The PDK used here is IHP SG13G2 with a modified .lib file: the timing, capacitance and power values were changed, while the .lef, .gds and wire RC files are unchanged. All results below are for the modified .lib, and differ from what the original PDK gives.

--- src/rtl/buttons_event_queue_pkg.sv ---
// buttons_pkg: shared definitions for the button event queue.
//   - event type encoding (PRESS/RELEASE/LONG/REPEAT)
//   - EVT_W / ID_W widths and the number of buttons
//   - evt_t: packed {type, id} event word as it sits in the FIFO
package buttons_pkg;

   localparam int EVT_W   = 4;
   localparam int ID_W    = 2;
   localparam int NUM_BTN = 4;

   typedef enum logic [1:0] {
      EVT_PRESS   = 2'd0,
      EVT_RELEASE = 2'd1,
      EVT_LONG    = 2'd2,
      EVT_REPEAT  = 2'd3
   } evt_type_e;

   typedef struct packed {
      evt_type_e         etype;
      logic [ID_W-1:0]   id;
   } evt_t;

endpackage

--- src/rtl/buttons_event_queue_if.sv ---
// buttons_event_queue_if: valid/ready event stream from the queue to the
// peripheral bridge.
//   evt_valid  head holds an event
//   evt_data   head event {type, id}
//   evt_ready  consumer accepts the head
// master = event source (queue), slave = consumer (bridge).
interface buttons_event_queue_if;
   import buttons_pkg::*;

   logic evt_valid;
   evt_t evt_data;
   logic evt_ready;

   modport master (output evt_valid, output evt_data, input evt_ready);
   modport slave  (input evt_valid, input evt_data, output evt_ready);

endinterface

--- src/rtl/buttons_event_queue_tracker.sv ---
// button_event_tracker: per-button event generator.
//   clk, rst_n  clock / async active-low reset
//   btn         debounced level, 1 = pressed
//   clr         arbiter grant: the pending slot is consumed this cycle
//   pending     one-entry slot holds an event
//   ptype       type of the pending event
//   drop        a new event arrived while the slot was still occupied
module button_event_tracker
   import buttons_pkg::*;
#(
   parameter int LONG_TICKS   = 50_000_000,
   parameter int REPEAT_TICKS = 10_000_000
) (
   input  logic       clk,
   input  logic       rst_n,
   input  logic       btn,
   input  logic       clr,
   output logic       pending,
   output logic [1:0] ptype,
   output logic       drop
);

   localparam int MAX_T = (LONG_TICKS > REPEAT_TICKS) ? LONG_TICKS : REPEAT_TICKS;
   localparam int CNT_W = $clog2(MAX_T) + 1;

   logic             prev;
   logic             long_done, done_nxt;
   logic [CNT_W-1:0] cnt, cnt_nxt;
   logic             new_evt;
   evt_type_e        new_type;

   // Edges take precedence over thresholds, so a release sampled on the
   // LONG/REPEAT threshold edge yields RELEASE only.
   always_comb begin
      new_evt  = 1'b0;
      new_type = EVT_PRESS;
      cnt_nxt  = cnt;
      done_nxt = long_done;
      if (btn && !prev) begin
         new_evt  = 1'b1;
         new_type = EVT_PRESS;
         cnt_nxt  = '0;
         done_nxt = 1'b0;
      end else if (!btn && prev) begin
         new_evt  = 1'b1;
         new_type = EVT_RELEASE;
         cnt_nxt  = '0;
         done_nxt = 1'b0;
      end else if (btn && prev) begin
         if (!long_done) begin
            if (cnt == CNT_W'(LONG_TICKS - 1)) begin
               new_evt  = 1'b1;
               new_type = EVT_LONG;
               cnt_nxt  = '0;
               done_nxt = 1'b1;
            end else begin
               cnt_nxt = cnt + 1'b1;
            end
         end else if (REPEAT_TICKS != 0) begin
            if (cnt == CNT_W'(REPEAT_TICKS - 1)) begin
               new_evt  = 1'b1;
               new_type = EVT_REPEAT;
               cnt_nxt  = '0;
            end else begin
               cnt_nxt = cnt + 1'b1;
            end
         end
         // REPEAT disabled: counter parks after LONG
      end
   end

   // A slot being granted this cycle is free for a new event.
   assign drop = new_evt && pending && !clr;

   always_ff @(posedge clk or negedge rst_n) begin
      if (!rst_n) begin
         prev      <= 1'b0;
         cnt       <= '0;
         long_done <= 1'b0;
         pending   <= 1'b0;
         ptype     <= 2'd0;
      end else begin
         prev      <= btn;
         cnt       <= cnt_nxt;
         long_done <= done_nxt;
         if (new_evt && !drop) begin
            pending <= 1'b1;
            ptype   <= new_type;
         end else if (clr) begin
            pending <= 1'b0;
         end
      end
   end

endmodule

--- src/rtl/buttons_event_queue.sv ---
// buttons_event_queue: turns four debounced button levels into PRESS /
// RELEASE / LONG / REPEAT events, queued in a FIFO and drained over a
// valid/ready port.
//   clk, rst_n     clock / async active-low reset
//   btn_0..btn_3   debounced levels, 1 = pressed
//   evt            event stream (master): evt_valid, evt_data, evt_ready
//   evt_count      FIFO occupancy 0..FIFO_DEPTH
//   overflow       sticky: an event was lost
//   overflow_clr   synchronous clear of overflow (a same-cycle set wins)
module buttons_event_queue
   import buttons_pkg::*;
#(
   parameter int LONG_TICKS   = 50_000_000,
   parameter int REPEAT_TICKS = 10_000_000,
   parameter int FIFO_DEPTH   = 8
) (
   input  logic                        clk,
   input  logic                        rst_n,
   input  logic                        btn_0,
   input  logic                        btn_1,
   input  logic                        btn_2,
   input  logic                        btn_3,
   buttons_event_queue_if.master       evt,
   output logic [$clog2(FIFO_DEPTH):0] evt_count,
   output logic                        overflow,
   input  logic                        overflow_clr
);

   localparam int PW = $clog2(FIFO_DEPTH);
   localparam int CW = PW + 1;

   logic [NUM_BTN-1:0]      btn, pend, grant, drop;
   logic [NUM_BTN-1:0][1:0] ptype;

   logic          can_write, wr_en, pop;
   evt_t          wr_evt;
   evt_t          mem [FIFO_DEPTH];
   logic [PW-1:0] wr_ptr, rd_ptr;
   logic [CW-1:0] count;

   assign btn = {btn_3, btn_2, btn_1, btn_0};

   for (genvar g = 0; g < NUM_BTN; g++) begin : g_trk
      button_event_tracker #(
         .LONG_TICKS   (LONG_TICKS),
         .REPEAT_TICKS (REPEAT_TICKS)
      ) u_trk (
         .clk     (clk),
         .rst_n   (rst_n),
         .btn     (btn[g]),
         .clr     (grant[g]),
         .pending (pend[g]),
         .ptype   (ptype[g]),
         .drop    (drop[g])
      );
   end

   assign pop       = evt.evt_valid && evt.evt_ready;
   // a pop frees the head slot in time for a same-cycle write
   assign can_write = (count < CW'(FIFO_DEPTH)) || pop;

   // Fixed priority: lowest-index pending button wins.
   always_comb begin
      grant  = '0;
      wr_en  = 1'b0;
      wr_evt = '0;
      for (int i = 0; i < NUM_BTN; i++) begin
         if (pend[i] && can_write && !wr_en) begin
            grant[i]     = 1'b1;
            wr_en        = 1'b1;
            wr_evt.etype = evt_type_e'(ptype[i]);
            wr_evt.id    = ID_W'(i);
         end
      end
   end

   always_ff @(posedge clk or negedge rst_n) begin
      if (!rst_n) begin
         for (int i = 0; i < FIFO_DEPTH; i++) mem[i] <= '0;
         wr_ptr <= '0;
         rd_ptr <= '0;
         count  <= '0;
      end else begin
         if (wr_en) begin
            mem[wr_ptr] <= wr_evt;
            wr_ptr      <= wr_ptr + 1'b1;
         end
         if (pop) rd_ptr <= rd_ptr + 1'b1;
         case ({wr_en, pop})
            2'b10:   count <= count + 1'b1;
            2'b01:   count <= count - 1'b1;
            default: count <= count;
         endcase
      end
   end

   always_ff @(posedge clk or negedge rst_n) begin
      if (!rst_n)            overflow <= 1'b0;
      else if (|drop)        overflow <= 1'b1;
      else if (overflow_clr) overflow <= 1'b0;
   end

   // Head is read straight from registered storage; forced to zero when empty.
   assign evt.evt_valid = (count != '0);
   assign evt.evt_data  = evt.evt_valid ? mem[rd_ptr] : '0;
   assign evt_count     = count;

endmodule

--- src/flat_wrapper.sv ---
// flat-port wrapper written by rule: the top's interface ports become plain ports
module buttons_event_queue_flat import buttons_pkg::*;
#(
   parameter int LONG_TICKS   = 50_000_000,
   parameter int REPEAT_TICKS = 10_000_000,
   parameter int FIFO_DEPTH   = 8
)
  (clk, rst_n, btn_0, btn_1, btn_2, btn_3, evt_count, overflow, overflow_clr, evt_evt_valid, evt_evt_data, evt_evt_ready);
  buttons_event_queue_if evt_i ();
  input  logic clk;
  input  logic rst_n;
  input  logic btn_0;
  input  logic btn_1;
  input  logic btn_2;
  input  logic btn_3;
  output logic [$clog2(FIFO_DEPTH):0] evt_count;
  output logic overflow;
  input  logic overflow_clr;
  output wire logic [$bits(evt_i.evt_valid)-1:0] evt_evt_valid;
  output wire logic [$bits(evt_i.evt_data)-1:0] evt_evt_data;
  input wire logic [$bits(evt_i.evt_ready)-1:0] evt_evt_ready;
  assign evt_evt_valid = evt_i.evt_valid;
  assign evt_evt_data = evt_i.evt_data;
  assign evt_i.evt_ready = evt_evt_ready;
  buttons_event_queue #(.LONG_TICKS(LONG_TICKS), .REPEAT_TICKS(REPEAT_TICKS), .FIFO_DEPTH(FIFO_DEPTH)) u_core (.clk(clk), .rst_n(rst_n), .btn_0(btn_0), .btn_1(btn_1), .btn_2(btn_2), .btn_3(btn_3), .evt(evt_i), .evt_count(evt_count), .overflow(overflow), .overflow_clr(overflow_clr));
endmodule
--- config.mk ---
export PLATFORM = ihp-sg13g2
export DESIGN_NAME = buttons_event_queue_flat
export DESIGN_NICKNAME = d
export VERILOG_FILES = /design/src/rtl/buttons_event_queue_pkg.sv /design/src/rtl/buttons_event_queue_if.sv /design/src/rtl/buttons_event_queue_tracker.sv /design/src/rtl/buttons_event_queue.sv /design/src/flat_wrapper.sv
export SDC_FILE = /design/constraint.sdc
export NUM_CORES = 1
export LEC_CHECK = 0
export BUFFER_PORTS_ARGS = -buffer_cell sg13g2_buf_2
export CAP_MARGIN = 25
export CORE_UTILIZATION = 40
export CTS_BUF_LIST = sg13g2_buf_16
export CTS_CLUSTER_DIAMETER = 120
export CTS_CLUSTER_SIZE = 5
export DETAILED_ROUTE_END_ITERATION = 16
export LIB_FILES = /design/modified/sg13g2_stdcell_typ_1p20V_25C.lib
export PLACE_DENSITY = 0.68
export SYNTH_ARGS = -nofsm -noshare
export SYNTH_HDL_FRONTEND = slang
export SYNTH_SLANG_ARGS = --single-unit
export TNS_END_PERCENT = 1
--- constraint.sdc ---
create_clock -name clk -period 2.7 [get_ports clk]
set_clock_uncertainty 0.1 [all_clocks]
set_input_delay 0.54 -clock clk [delete_from_list [all_inputs] [get_ports clk]]
set_output_delay 0.54 -clock clk [all_outputs]
set_load 0.1 [all_outputs]
--- ihp-sg13g2_excerpts/config.mk ---
# Excerpt of ihp-sg13g2/config.mk
# The design's config.mk overrides what is set with ?=.
export DONT_USE_CELLS += \
sg13g2_lgcp_1 \
sg13g2_sighold \
sg13g2_slgcp_1 \
sg13g2_dfrbp_2
export MIN_ROUTING_LAYER    ?= Metal2
export MAX_ROUTING_LAYER    ?= Metal5
--- ihp-sg13g2_excerpts/tech.lef ---
# Excerpt of ihp-sg13g2/lef/sg13g2_tech.lef
LAYER Metal1
  TYPE ROUTING ;
  DIRECTION HORIZONTAL ;
  PITCH 0.42 ;
  WIDTH 0.16 ;
END Metal1
LAYER Metal2
  TYPE ROUTING ;
  DIRECTION VERTICAL ;
  PITCH 0.48 ;
  WIDTH 0.20 ;
END Metal2
LAYER Metal3
  TYPE ROUTING ;
  DIRECTION HORIZONTAL ;
  PITCH 0.42 ;
  WIDTH 0.20 ;
END Metal3
LAYER Metal4
  TYPE ROUTING ;
  DIRECTION VERTICAL ;
  PITCH 0.48 ;
  WIDTH 0.20 ;
END Metal4
LAYER Metal5
  TYPE ROUTING ;
  DIRECTION HORIZONTAL ;
  PITCH 0.42 ;
  WIDTH 0.20 ;
END Metal5
# Excerpt of ihp-sg13g2/lef/sg13g2_stdcell.lef
SITE CoreSite
  CLASS CORE ;
  SIZE 0.48 BY 3.78 ;
END CoreSite
--- ihp-sg13g2_excerpts/setRC.tcl ---
# Excerpt of ihp-sg13g2/setRC.tcl
# kohm/um and pF/um, for estimates until the routed wires are extracted.
set_layer_rc -layer Metal2 -resistance 2.53519E-03 -capacitance 1.69121E-04
set_layer_rc -layer Metal3 -resistance 1.54329E-03 -capacitance 1.82832E-04
set_layer_rc -layer Metal4 -resistance 6.31424E-04 -capacitance 1.66454E-04
set_layer_rc -layer Metal5 -resistance 6.84051E-04 -capacitance 8.57431E-05
set_wire_rc -signal -resistance 2.07259E-03 -capacitance 1.73072E-04
set_wire_rc -clock -resistance 2.48603E-03 -capacitance 1.44812E-04
--- ihp-sg13g2_excerpts/modified/cells.lib ---
/* modified .lib (not the original values) */
/* An excerpt, not the whole library; the values are the modified ones that the flow read. It holds,
   for a selection of cell families, the type with the most instances after synthesis. Some cells of
   the worst setup path after layout are included. Delay tables are given for some arcs of that
   path, cut to the rows and columns near its slews and loads. Of an arc's conditions, only those
   that set its delay on the path are kept. Further tables are examples, with their first few index
   points only. Other cells, attributes and tables are omitted. */
/* /design/modified/sg13g2_stdcell_typ_1p20V_25C.lib (modified) */
library (sg13g2_stdcell_typ_1p20V_25C) {
  delay_model : table_lookup;
  capacitive_load_unit (1,pf);
  leakage_power_unit : "1pW";
  time_unit : "1ns";
  voltage_unit : "1V";
  nom_voltage : 1.2;
  power_lut_template (POWER_7x7ds1) {
    variable_1 : input_transition_time;
    variable_2 : total_output_net_capacitance;
  }
  lu_table_template (TIMING_DELAY_7x7ds1) {
    variable_1 : input_net_transition;
    variable_2 : total_output_net_capacitance;
  }
  power_lut_template (passive_POWER_7x1ds1) {
    variable_1 : input_transition_time;
  }
  cell (sg13g2_a21o_1) {
    area : 12.7008;
    pin (X) {
      direction : "output";
      function : "((A1*A2)+B1)";
      max_capacitance : 0.3;
      timing () {
        related_pin : "A2";
        timing_sense : positive_unate;
        timing_type : combinational;
        when : "!B1";
        cell_fall (TIMING_DELAY_7x7ds1) {
          index_1 ("0.0186, 0.0966");
          index_2 ("0.001, 0.0234");
          values ( \
            "0.0904977, 0.14853", \
            "0.118624, 0.177248" \
          );
        }
      }
    }
    pin (A1) {
      direction : "input";
      capacitance : 0.00296216;
    }
    pin (A2) {
      direction : "input";
      capacitance : 0.00306;
    }
    pin (B1) {
      direction : "input";
      capacitance : 0.00286848;
    }
  }
  cell (sg13g2_a21oi_1) {
    area : 9.072;
    cell_leakage_power : 164.847;
    pin (Y) {
      direction : "output";
      function : "!((A1*A2)+B1)";
      max_capacitance : 0.3;
    }
    pin (A1) {
      direction : "input";
      capacitance : 0.00328517;
    }
    pin (A2) {
      direction : "input";
      capacitance : 0.00332394;
    }
    pin (B1) {
      direction : "input";
      capacitance : 0.00313734;
    }
  }
  cell (sg13g2_and2_1) {
    area : 9.072;
    cell_leakage_power : 221.552;
    pin (X) {
      direction : "output";
      function : "(A*B)";
      max_capacitance : 0.3;
      timing () {
        related_pin : "A";
        timing_sense : positive_unate;
        timing_type : combinational;
        cell_rise (TIMING_DELAY_7x7ds1) {
          index_1 ("0.0186, 0.0966");
          index_2 ("0.001, 0.0234");
          values ( \
            "0.0576788, 0.117521", \
            "0.0856839, 0.146373" \
          );
        }
      }
    }
    pin (A) {
      direction : "input";
      capacitance : 0.00266969;
    }
    pin (B) {
      direction : "input";
      capacitance : 0.00266293;
    }
  }
  cell (sg13g2_buf_1) {
    area : 7.2576;
    cell_leakage_power : 185.333;
    pin (X) {
      direction : "output";
      function : "A";
      max_capacitance : 0.3;
      timing () {
        related_pin : "A";
        timing_sense : positive_unate;
        timing_type : combinational;
        cell_rise (TIMING_DELAY_7x7ds1) {
          index_1 ("0.0186, 0.0966, 0.174");
          index_2 ("0.001, 0.0234");
          values ( \
            "0.0357846, 0.0830268", \
            "0.0597415, 0.107444", \
            "0.0747274, 0.122961" \
          );
        }
      }
      internal_power () {
        related_pin : "A";
        rise_power (POWER_7x7ds1) {
          index_1 ("0.0186, 0.0966, 0.174");
          index_2 ("0.001, 0.0234");
          values ( \
            "0.00662873, 0.00710433", \
            "0.00631394, 0.00670377", \
            "0.00635801, 0.00664398" \
          );
        }
      }
    }
    pin (A) {
      direction : "input";
      capacitance : 0.00190125;
    }
  }
  cell (sg13g2_dfrbpq_1) {
    area : 48.9888;
    cell_leakage_power : 515.621;
    pin (Q) {
      direction : "output";
      function : "IQ";
      max_capacitance : 0.3;
      timing () {
        related_pin : "CLK";
        timing_sense : non_unate;
        timing_type : rising_edge;
        cell_rise (TIMING_DELAY_7x7ds1) {
          index_1 ("0.0186, 0.0966");
          index_2 ("0.0234, 0.039");
          values ( \
            "0.168383, 0.201303", \
            "0.197374, 0.230382" \
          );
        }
      }
    }
    pin (CLK) {
      direction : "input";
      capacitance : 0.00315744;
      internal_power () {
        rise_power (passive_POWER_7x1ds1) {
          index_1 ("0.0186, 0.0966, 0.174");
          values ( \
            "0.0121515, 0.0117266, 0.0117556" \
          );
        }
      }
    }
    pin (D) {
      direction : "input";
      capacitance : 0.00161837;
    }
    pin (RESET_B) {
      direction : "input";
      capacitance : 0.00579879;
    }
    ff (IQ,IQN) {
      clear : "RESET_B'";
      clocked_on : "CLK";
      next_state : "D";
    }
  }
  cell (sg13g2_inv_1) {
    area : 5.4432;
    cell_leakage_power : 119.076;
    pin (Y) {
      direction : "output";
      function : "!(A)";
      max_capacitance : 0.3;
      timing () {
        related_pin : "A";
        timing_sense : negative_unate;
        timing_type : combinational;
        cell_rise (TIMING_DELAY_7x7ds1) {
          index_1 ("0.0186, 0.0966, 0.174");
          index_2 ("0.001, 0.0234");
          values ( \
            "0.0199478, 0.08235", \
            "0.0386384, 0.123558", \
            "0.0479755, 0.156199" \
          );
        }
      }
    }
    pin (A) {
      direction : "input";
      capacitance : 0.00260938;
    }
  }
  cell (sg13g2_mux2_1) {
    area : 18.144;
    cell_leakage_power : 440.947;
    pin (X) {
      direction : "output";
      function : "(!S*A0)+(S*A1)";
      max_capacitance : 0.3;
      timing () {
        related_pin : "A0";
        timing_sense : positive_unate;
        timing_type : combinational;
        cell_rise (TIMING_DELAY_7x7ds1) {
          index_1 ("0.0186, 0.0966, 0.174");
          index_2 ("0.001, 0.0234, 0.039");
          values ( \
            "0.0940926, 0.1782, 0.231068", \
            "0.136389, 0.220893, 0.273875", \
            "0.165171, 0.250739, 0.303891" \
          );
        }
      }
    }
    pin (A0) {
      direction : "input";
      capacitance : 0.00222444;
    }
    pin (A1) {
      direction : "input";
      capacitance : 0.00230769;
    }
    pin (S) {
      direction : "input";
      capacitance : 0.00404025;
    }
  }
  cell (sg13g2_nand2_1) {
    area : 7.2576;
    cell_leakage_power : 141.367;
    pin (Y) {
      direction : "output";
      function : "!(A*B)";
      max_capacitance : 0.3;
    }
    pin (A) {
      direction : "input";
      capacitance : 0.00294365;
    }
    pin (B) {
      direction : "input";
      capacitance : 0.00303768;
    }
  }
  cell (sg13g2_nand4_1) {
    area : 10.8864;
    pin (Y) {
      direction : "output";
      function : "!(A*B*C*D)";
      max_capacitance : 0.3;
      timing () {
        related_pin : "A";
        timing_sense : negative_unate;
        timing_type : combinational;
        cell_fall (TIMING_DELAY_7x7ds1) {
          index_1 ("0.0186, 0.0966, 0.174");
          index_2 ("0.0234, 0.039, 0.0648");
          values ( \
            "0.200778, 0.304908, 0.476836", \
            "0.229076, 0.333595, 0.505939", \
            "0.257333, 0.362511, 0.534923" \
          );
        }
      }
    }
    pin (A) {
      direction : "input";
      capacitance : 0.00292845;
    }
    pin (B) {
      direction : "input";
      capacitance : 0.00307055;
    }
    pin (C) {
      direction : "input";
      capacitance : 0.00308965;
    }
    pin (D) {
      direction : "input";
      capacitance : 0.00305933;
    }
  }
  cell (sg13g2_nor2_1) {
    area : 7.2576;
    cell_leakage_power : 154.238;
    pin (Y) {
      direction : "output";
      function : "!(A+B)";
      max_capacitance : 0.3;
      timing () {
        related_pin : "B";
        timing_sense : negative_unate;
        timing_type : combinational;
        cell_fall (TIMING_DELAY_7x7ds1) {
          index_1 ("0.3294, 0.6408, 1.263");
          index_2 ("0.0234, 0.039, 0.0648");
          values ( \
            "0.207615, 0.264929, 0.342928", \
            "0.283593, 0.361657, 0.46454", \
            "0.38825, 0.50043, 0.641673" \
          );
        }
      }
    }
    pin (A) {
      direction : "input";
      capacitance : 0.00294946;
    }
    pin (B) {
      direction : "input";
      capacitance : 0.00283149;
    }
  }
  cell (sg13g2_o21ai_1) {
    area : 9.072;
    cell_leakage_power : 117.775;
    pin (Y) {
      direction : "output";
      function : "!((A1+A2)*B1)";
      max_capacitance : 0.3;
      timing () {
        related_pin : "A1";
        timing_sense : negative_unate;
        timing_type : combinational;
        cell_rise (TIMING_DELAY_7x7ds1) {
          index_1 ("0.0186, 0.0966, 0.174");
          index_2 ("0.001, 0.0234");
          values ( \
            "0.0534732, 0.178902", \
            "0.0762786, 0.204826", \
            "0.0911072, 0.227012" \
          );
        }
      }
      internal_power () {
        related_pin : "B1";
        rise_power (POWER_7x7ds1) {
          index_1 ("0.0186, 0.0966, 0.174");
          index_2 ("0.001, 0.0234, 0.039");
          values ( \
            "0.00214041, 0.00278949, 0.00277986", \
            "0.00194658, 0.00249118, 0.00254044", \
            "0.00213398, 0.00230836, 0.00248069" \
          );
        }
      }
    }
    pin (A1) {
      direction : "input";
      capacitance : 0.00273096;
    }
    pin (A2) {
      direction : "input";
      capacitance : 0.00270589;
    }
    pin (B1) {
      direction : "input";
      capacitance : 0.0025998;
    }
  }
  cell (sg13g2_or2_1) {
    area : 9.072;
    cell_leakage_power : 103.406;
    pin (X) {
      direction : "output";
      function : "(A+B)";
      max_capacitance : 0.3;
      timing () {
        related_pin : "A";
        timing_sense : positive_unate;
        timing_type : combinational;
        cell_fall (TIMING_DELAY_7x7ds1) {
          index_1 ("0.0966, 0.174, 0.3294");
          index_2 ("0.001, 0.0234");
          values ( \
            "0.136739, 0.210065", \
            "0.159706, 0.234918", \
            "0.193015, 0.272054" \
          );
        }
      }
    }
    pin (A) {
      direction : "input";
      capacitance : 0.00219719;
    }
    pin (B) {
      direction : "input";
      capacitance : 0.00204444;
    }
  }
  cell (sg13g2_xor2_1) {
    area : 14.5152;
    cell_leakage_power : 166.335;
    pin (X) {
      direction : "output";
      function : "(A^B)";
      max_capacitance : 0.3;
      timing () {
        related_pin : "A";
        timing_sense : non_unate;
        timing_type : combinational;
        cell_rise (TIMING_DELAY_7x7ds1) {
          index_1 ("0.0186, 0.0966");
          index_2 ("0.001, 0.0234");
          values ( \
            "0.0645988, 0.209734", \
            "0.0960736, 0.246144" \
          );
        }
      }
    }
    pin (A) {
      direction : "input";
      capacitance : 0.00448131;
    }
    pin (B) {
      direction : "input";
      capacitance : 0.00400578;
    }
  }
}
(results with the modified .lib)
* After elaboration in Yosys (flattened, before gate mapping)
Cells that the tools add are included.
** Storage, ports and cells
- Input bits :: 8
- Register bits after elaboration :: 171
- Output and inout port bits :: 10
- Word-level logic and storage cells :: 245
** Operators by class
- Multiplexer cells :: 117
- Equality and inequality tests :: 10
- Add/subtract/negate cells :: 8
- Bitwise logic cells :: 2
- $lt $le $gt $ge :: 4
- Reductions and logical operators :: 64
** Operator list (number)
- 27-bit two-way mux :: 24
- 27-bit by 1-bit adder with 27-bit output, second input constant :: 4
- 27-bit by 24-bit equality test with 1-bit output, second input constant :: 4
- 27-bit by 26-bit equality test with 1-bit output, second input constant :: 4
- 1-bit two-way mux :: 57
- 2-bit two-way mux :: 24
- 1-bit logical AND :: 33
- 32-bit bitwise mux :: 1
- 4-bit two-way mux :: 8
- 1-bit logical NOT :: 18
- 4-bit binary-select mux with 3-bit select :: 1
- 4-bit demux with 3-bit select :: 1
- 2-bit nonzero test :: 6
- 3-bit nonzero test :: 4
- 4-bit >= comparator, second input constant :: 2
- 3-bit NOT with 4-bit output :: 2
- 4-bit case mux with 2 select lines :: 1
- 3-bit by 1-bit adder with 3-bit output, second input constant :: 2
- 4-bit by 1-bit adder with 4-bit output, second input constant :: 1
- 4-bit by 1-bit < comparator with 1-bit output, second input constant :: 1
- 4-bit < comparator, second input constant :: 1
- 4-bit nonzero test :: 1
- 4-bit OR reduction :: 1
- 4-bit by 1-bit subtractor with 4-bit output, second input constant :: 1
- other kinds (3) :: 3

* Depth between registers and ports, before layout
- Depth after elaboration :: 19
- Gate-level depth with buffers :: 10
- Mapped depth without buffers :: 6

* By module
A second synthesis with hierarchy kept.
** Unflattened totals
- Cells, all modules :: 1180
- Area, all modules :: 18743.2 um2
** Modules (own cells, without submodules)
- button_event_tracker :: instances 4, cells each 250, seq. area each 1567.6 um2, area each 3684.7 um2
- buttons_event_queue :: instances 1, cells each 180, seq. area each 2106.5 um2, area each 4004.2 um2

* Worst setup path before layout
No wires, ideal clock.
- Path type :: register to output
- Start :: register u_core.rd_ptr[0]
- End :: output evt_evt_data[0]
- Required time :: 2060 ps
- Slack :: 890 ps
- Cell stages (with the launch flop) :: 5
- Buffers on the path :: 1
- Data arrival time :: 1170 ps
- Cells stage by stage :: dfrbpq_1 buf_1 mux4_1 nand2b_1 a21oi_1
** On the way
- Longest elaborated chain between the ends :: 5
** Ends and longest elaborated chain
- from (decl) :: line buttons_event_queue.sv:38 : logic [PW-1:0] wr_ptr, rd_ptr;
- from (signal assigned) :: line buttons_event_queue.sv:88 : if (pop) rd_ptr <= rd_ptr + 1'b1;
- 3-bit NOT with 4-bit output (implied by the code) :: line buttons_event_queue.sv:105 : assign evt.evt_data = evt.evt_valid ? mem[rd_ptr] : '0;
- 4-bit binary-select mux with 3-bit select :: line buttons_event_queue.sv:105
- 4-bit two-way mux (implied by the code) (2 in a row) :: line buttons_event_queue.sv:105
- 4-bit two-way mux :: line buttons_event_queue.sv:105
- to (decl) :: line flat_wrapper.sv:20 : output wire logic [$bits(evt_i.evt_data)-1:0] evt_evt_data;
No other way between the ends. The select of a mux whose other input is x is not followed.

* Worst setup path in the final report
- Start :: register u_core.g_trk[3].u_trk.cnt[0]
- End :: register u_core.g_trk[3].u_trk.cnt[14]
** On the way
- Longest elaborated chain between the ends :: 6
- Elaborated cells on any way between the ends :: 9
- Classes of those cells :: add/sub (1); eq/ne (2); mux (6)
** Ends and longest elaborated chain
- from (decl) :: line buttons_event_queue_tracker.sv:28 : logic [CNT_W-1:0] cnt, cnt_nxt;
- from (signal assigned) :: line buttons_event_queue_tracker.sv:84 : cnt <= cnt_nxt;
- 27-bit by 1-bit adder with 27-bit output, or another cell as far along :: line buttons_event_queue_tracker.sv:57, buttons_event_queue_tracker.sv:65
- 27-bit two-way mux (on tied branches) :: line buttons_event_queue_tracker.sv:51, buttons_event_queue_tracker.sv:60
- 27-bit two-way mux * :: line buttons_event_queue_tracker.sv:50 : if (!long_done) begin
- 27-bit two-way mux * :: line buttons_event_queue_tracker.sv:49 : end else if (btn && prev) begin
- 27-bit two-way mux * :: line buttons_event_queue_tracker.sv:44 : end else if (!btn && prev) begin
- 27-bit two-way mux * :: line buttons_event_queue_tracker.sv:39 : if (btn && !prev) begin
Mark *: on every way between the ends. The rest lies on a longest branch, timed or not. The select of a mux whose other input is x is not followed.
A chain may end at the register's enable or synchronous reset.

* The excerpt's cells in the synthesized netlist
** Cells by type
- dfrbpq_1 :: number 171, total area 8377.1 um2
- o21ai_1 :: number 126, total area 1143.1 um2
- buf_1 :: number 121, total area 878.2 um2
- nand2_1 :: number 103, total area 747.5 um2
- nor2_1 :: number 60, total area 435.5 um2
- a21oi_1 :: number 57, total area 517.1 um2
- a21o_1 :: number 46, total area 584.2 um2
- nand4_1 :: number 45, total area 489.9 um2
- inv_1 :: number 43, total area 234.1 um2
- mux2_1 :: number 35, total area 635.0 um2
- and2_1 :: number 22, total area 199.6 um2
- xor2_1 :: number 20, total area 290.3 um2
- or2_1 :: number 16, total area 145.2 um2
- other types (26) :: number 259, total area 3223.9 um2
- total :: number 1124, total area 17900.6 um2

* Slew, load and delay along the final worst setup path
With extracted wires. A load is pins plus wire; the timer also models wire resistance, so a delay can differ from the table's value at that load.
** Launch
- Path type :: register to register
- Clock arrival at the launching flip-flop :: 0.1787 ns
** Arcs
- dfrbpq_1 :: arc CLK to Q, edges rise to rise, input wire delay 0.0000 ns, input transition 0.0149 ns, fanout 7, load capacitance 0.0282 pF, cell delay 0.1769 ns, output arrival 0.3556 ns
- nand4_1 :: arc A to Y, edges rise to fall, input wire delay 0.0003 ns, input transition 0.0912 ns, fanout 6, load capacitance 0.0267 pF, cell delay 0.2490 ns, output arrival 0.6048 ns
- or2_1 :: arc A to X, edges fall to fall, input wire delay 0.0004 ns, input transition 0.2670 ns, fanout 3, load capacitance 0.0115 pF, cell delay 0.2160 ns, output arrival 0.8212 ns
- nor4_1 :: arc B to Y, edges fall to rise, input wire delay 0.0001 ns, input transition 0.0626 ns, fanout 7, load capacitance 0.0298 pF, cell delay 0.4722 ns, output arrival 1.2935 ns
- nor2_1 :: arc B to Y, edges rise to fall, input wire delay 0.0006 ns, input transition 0.5410 ns, fanout 7, load capacitance 0.0322 pF, cell delay 0.2993 ns, output arrival 1.5934 ns
- a21o_1 :: arc A1 to X, edges fall to fall, input wire delay 0.0001 ns, input transition 0.2164 ns, fanout 1, load capacitance 0.0037 pF, cell delay 0.1424 ns, output arrival 1.7359 ns
- a21o_1 :: arc A2 to X, edges fall to fall, input wire delay 0.0000 ns, input transition 0.0288 ns, fanout 1, load capacitance 0.0046 pF, cell delay 0.1034 ns, output arrival 1.8393 ns
** At the end point
- Data arrival time :: 1.8393 ns
- Required time :: 2.6901 ns
- Slack :: 0.8508 ns

(results with the modified .lib)
==> results.toml <==
[worst_setup_path]
crit_path_frequent_cell = "a21o_1"
critPathSlowestCell = "nor4_1"
start_kind = "flip-flop"
critPathBufInv = 0
crit_path_cell_trace = "nand4_1 > or2_1 > nor4_1 > nor2_1 > a21o_1 > a21o_1"
critPathMaxStageDelay_ps = 470
cp-end-kind = "flip-flop"
critPathKind = "flip-flop to flip-flop"
worstPathArrival_ps = 1840
timing.rr.start = "u_core.g_trk[3].u_trk.cnt[0]$_DFFE_PN0P_"
critPathTopFamily = "simple AND/OR/NAND/NOR gates"
reg2reg_to = "u_core.g_trk[3].u_trk.cnt[14]$_DFFE_PN0P_"
reg2reg_depth = 6
cp_data_required_time_ps = 2690
crit_fanout = 7
ff2ff_setup_slack_ps = 850

[timing]
max_freq_mhz = 540.8
slew_violations = 0
relSlewSlack_pct = 73.34
hold_violations = 0
hold_ws_ps = 119.7
min_period_ps = 1849
rsz0062_at_grt = "false"
finalSetupViolations = 0
tns_ps = 0
tightestPinTransition_ps = 668.5
fanout_violations = 1
period_share_pct = 68.49

[grt]
antenna_found_initial = 0
grt_max_degree = 17
grt_pass1_vias = 7627
grt_usage_pct = 6.421
grt-ovfl-total = 0
grt_pass1_wl_um = 47600

[cts]
cts_tree = "built"
ctsRootBufferMaster = "buf_16"
h-tree-depth = 5
ctsHoldBuffers = 0
cts_resized = 0
cts.sinks = 171
clockBufferDepth = 3
cts_made_buffers = 49
clock_latency_ps = 200
cts_setup_buffers = 0
clkTransAtPathRegs_ps = 20

[job]
max_cap_violations = 0

[placed_design]
io_buffers = 17
hpwl_um = 21760
routabilityCongestion = 0.4495

[drt]
via_per_inst = 7.025
drc = 0
wl_um = 29810
avgRoutedWirePerCell_um = 26.43
vias = 7924
antenna_left = 0
drtPass1Iterations = 5
drt_iter0_markers = 422

[synthesis]
synth_area_per_cell_um2 = 15.93
syn_nets = 1132
netlist_area_um2 = 17900
ys_seq_elements = 171
synthCells = 1124
yosys_warnings = 1
yosysUniqueCellTypes = 39
seq_area_frac_synth_pct = 46.80

[floorplan]
initial_core_util_pct = 40.77
tap_cells = 0
die_area_um2 = 60780
die_w_um = 246.5
rows = 55
core_area_um2 = 43910
io_pins = 18
die_y_um = 246.5

[final_layout]
diodes = 0
area_growth_pct = 9.690
fin_nets = 1127
drive_gt1_share_pct = 7.270
n_fill_cell = 2528

[outcome]
run_status = "finished with violations"
violations = "fanout limit"

[hold_path]
hp-start = "u_core.rd_ptr[2]$_DFFE_PN0P_"
min_path_type = "flip-flop to flip-flop"
hold_end = "u_core.rd_ptr[2]$_DFFE_PN0P_"
whs_path_depth = 1

[power_and_ir_drop]
ir_drop_v = 0.008746
power.density_nw_per_um2 = 501.3
power_mw = 9.843
p_leak_nw = 3051
state kept, by name, indices dropped and copies added, names as in the netlist:
name and flops:
u_core.wr_ptr 3, u_core.g_trk.u_trk.cnt 108, u_core.evt_count 4, u_core.g_trk.u_trk.ptype 8, u_core.g_trk.u_trk.pending 4, u_core.g_trk.u_trk.long_done 4
u_core.overflow 1, u_core.rd_ptr 3, u_core.mem 32, u_core.g_trk.u_trk.prev 4
placed cells by master (no fill, tap or decap), types with 2 or more instances in the layout:
master / netlist / layout
a21o_1: 46 / 46
a21oi_1: 57 / 57
a21oi_2: 2 / 2
a221oi_1: 4 / 4
a22oi_1: 7 / 7
and2_1: 22 / 22
and3_1: 8 / 8
and4_1: 15 / 15
buf_1: 121 / 66
buf_16: 1 / 49
buf_2: 8 / 17
dfrbpq_1: 171 / 171
inv_1: 43 / 54
mux2_1: 35 / 35
mux4_1: 8 / 8
nand2_1: 103 / 103
nand2b_1: 16 / 16
nand3_1: 50 / 50
nand3b_1: 6 / 6
nand4_1: 45 / 45
nor2_1: 60 / 60
nor2b_1: 7 / 7
nor3_1: 45 / 45
nor3_2: 3 / 3
nor4_1: 26 / 26
nor4_2: 6 / 6
o21ai_1: 126 / 126
or2_1: 16 / 16
or3_1: 11 / 11
or4_1: 6 / 6
xnor2_1: 16 / 16
xor2_1: 20 / 20
report_power, final:
part           total (mW)  switching, mW  internal [mW]
sequential           4.39          0.149           4.24
clock                4.03          0.947           3.08
combinational        1.42          0.689          0.733
total                9.84           1.79           8.05
worst max-delay path by stage:
stage,cells after the start,slack [ps],startpoint,endpoint
2_1_floorplan,4,890,u_core.rd_ptr[0]$_DFFE_PN0P_,evt_evt_data[0]
3_3_place_gp,6,980,u_core.g_trk[3].u_trk.cnt[2]$_DFFE_PN0P_,u_core.g_trk[3].u_trk.cnt[25]$_DFFE_PN0P_
3_5_place_dp,6,880,u_core.g_trk[3].u_trk.cnt[1]$_DFFE_PN0P_,u_core.g_trk[3].u_trk.cnt[17]$_DFFE_PN0P_
4_1_cts,5,870,u_core.rd_ptr[0]$_DFFE_PN0P_,evt_evt_data[0]
5_1_grt,6,700,u_core.g_trk[3].u_trk.cnt[1]$_DFFE_PN0P_,u_core.g_trk[3].u_trk.cnt[25]$_DFFE_PN0P_
6_report,6,850,u_core.g_trk[3].u_trk.cnt[0]$_DFFE_PN0P_,u_core.g_trk[3].u_trk.cnt[14]$_DFFE_PN0P_
per-stage QoR:
stage | util (%) | cells | setup slack, ps | cell area, um^2
CTS | 44.72 | 1128 | 867.5 | 19640
floorplan | - | 1124 | 889.7 | 17900
global placement | 39.52 | 1068 | 984.6 | 17350
global route | 44.72 | 1128 | 703.1 | 19640
finish | 44.72 | 1128 | 850.8 | 19640
detailed placement | 39.52 | 1068 | 876.7 | 17350
cells by family after synthesis:
| kind of cell | share of synthesized area [%] |
|---|---|
| AOI/OAI and AO/OA | 13.45 |
| xor gates and xnor gates | 2.919 |
| buffers and inverters | 7.906 |
| DFF | 46.80 |
| muxes | 5.250 |
| and+or+nand+nor | 23.68 |
synthesized netlist by cell type, drive strengths merged:
| cell type | n | share of area (%) |
|---|---|---|
| or4 | 6 | 0.49 |
| and3 | 8 | 0.57 |
| inv | 43 | 1.3 |
| xnor2 | 16 | 1.3 |
| mux4 | 8 | 1.7 |
| nand2 | 103 | 4.2 |
| xor2 | 20 | 1.6 |
| nor4 | 32 | 2.3 |
| nand2b | 16 | 0.81 |
| a221oi | 4 | 0.32 |
| or3 | 12 | 0.86 |
| mux2 | 35 | 3.5 |
| and2 | 22 | 1.1 |
| a21o | 46 | 3.3 |
| a21oi | 59 | 3.1 |
| or2 | 17 | 0.87 |
| nand3 | 50 | 2.5 |
| nor3 | 48 | 2.6 |
| buf | 139 | 6.6 |
| nand3b | 6 | 0.43 |
| dfrbpq | 171 | 47 |
| a22oi | 7 | 0.42 |
| and4 | 16 | 1.3 |
| o21ai | 126 | 6.4 |
| nor2 | 61 | 2.5 |
| nand4 | 45 | 2.7 |
| nor2b | 8 | 0.43 |
worst register-to-register path: stages (launching register included):
cell and delay, ps:
dfrbpq_1 180, nand4_1 250, or2_1 220, nor4_1 470
nor2_1 300, a21o_1 140, a21o_1 100
final cells by class:
cell class / count / area, um^2 / share of cell area [%]
clock buffer: 49 / 2223 / 11.32
multi-input combinational: 771 / 8109 / 41.30
inverter: 43 / 234.1 / 1.192
sequential: 171 / 8377 / 42.66
timing repair buffer: 83 / 633.2 / 3.225
clock inverter: 11 / 59.88 / 0.3049
routing by layer:
| layer | GRT usage (%) | wire (um) | up-vias |
|---|---|---|---|
| Metal1 | - | - | 4046 |
| Metal2 | 15.91 | 15460 | 3671 |
| Metal3 | 10.33 | 13300 | 205 |
| Metal4 | 0 | 1038 | 2 |
| Metal5 | 0 | 15 | - |
No activity file was read; power rests on OpenSTA's default activity.
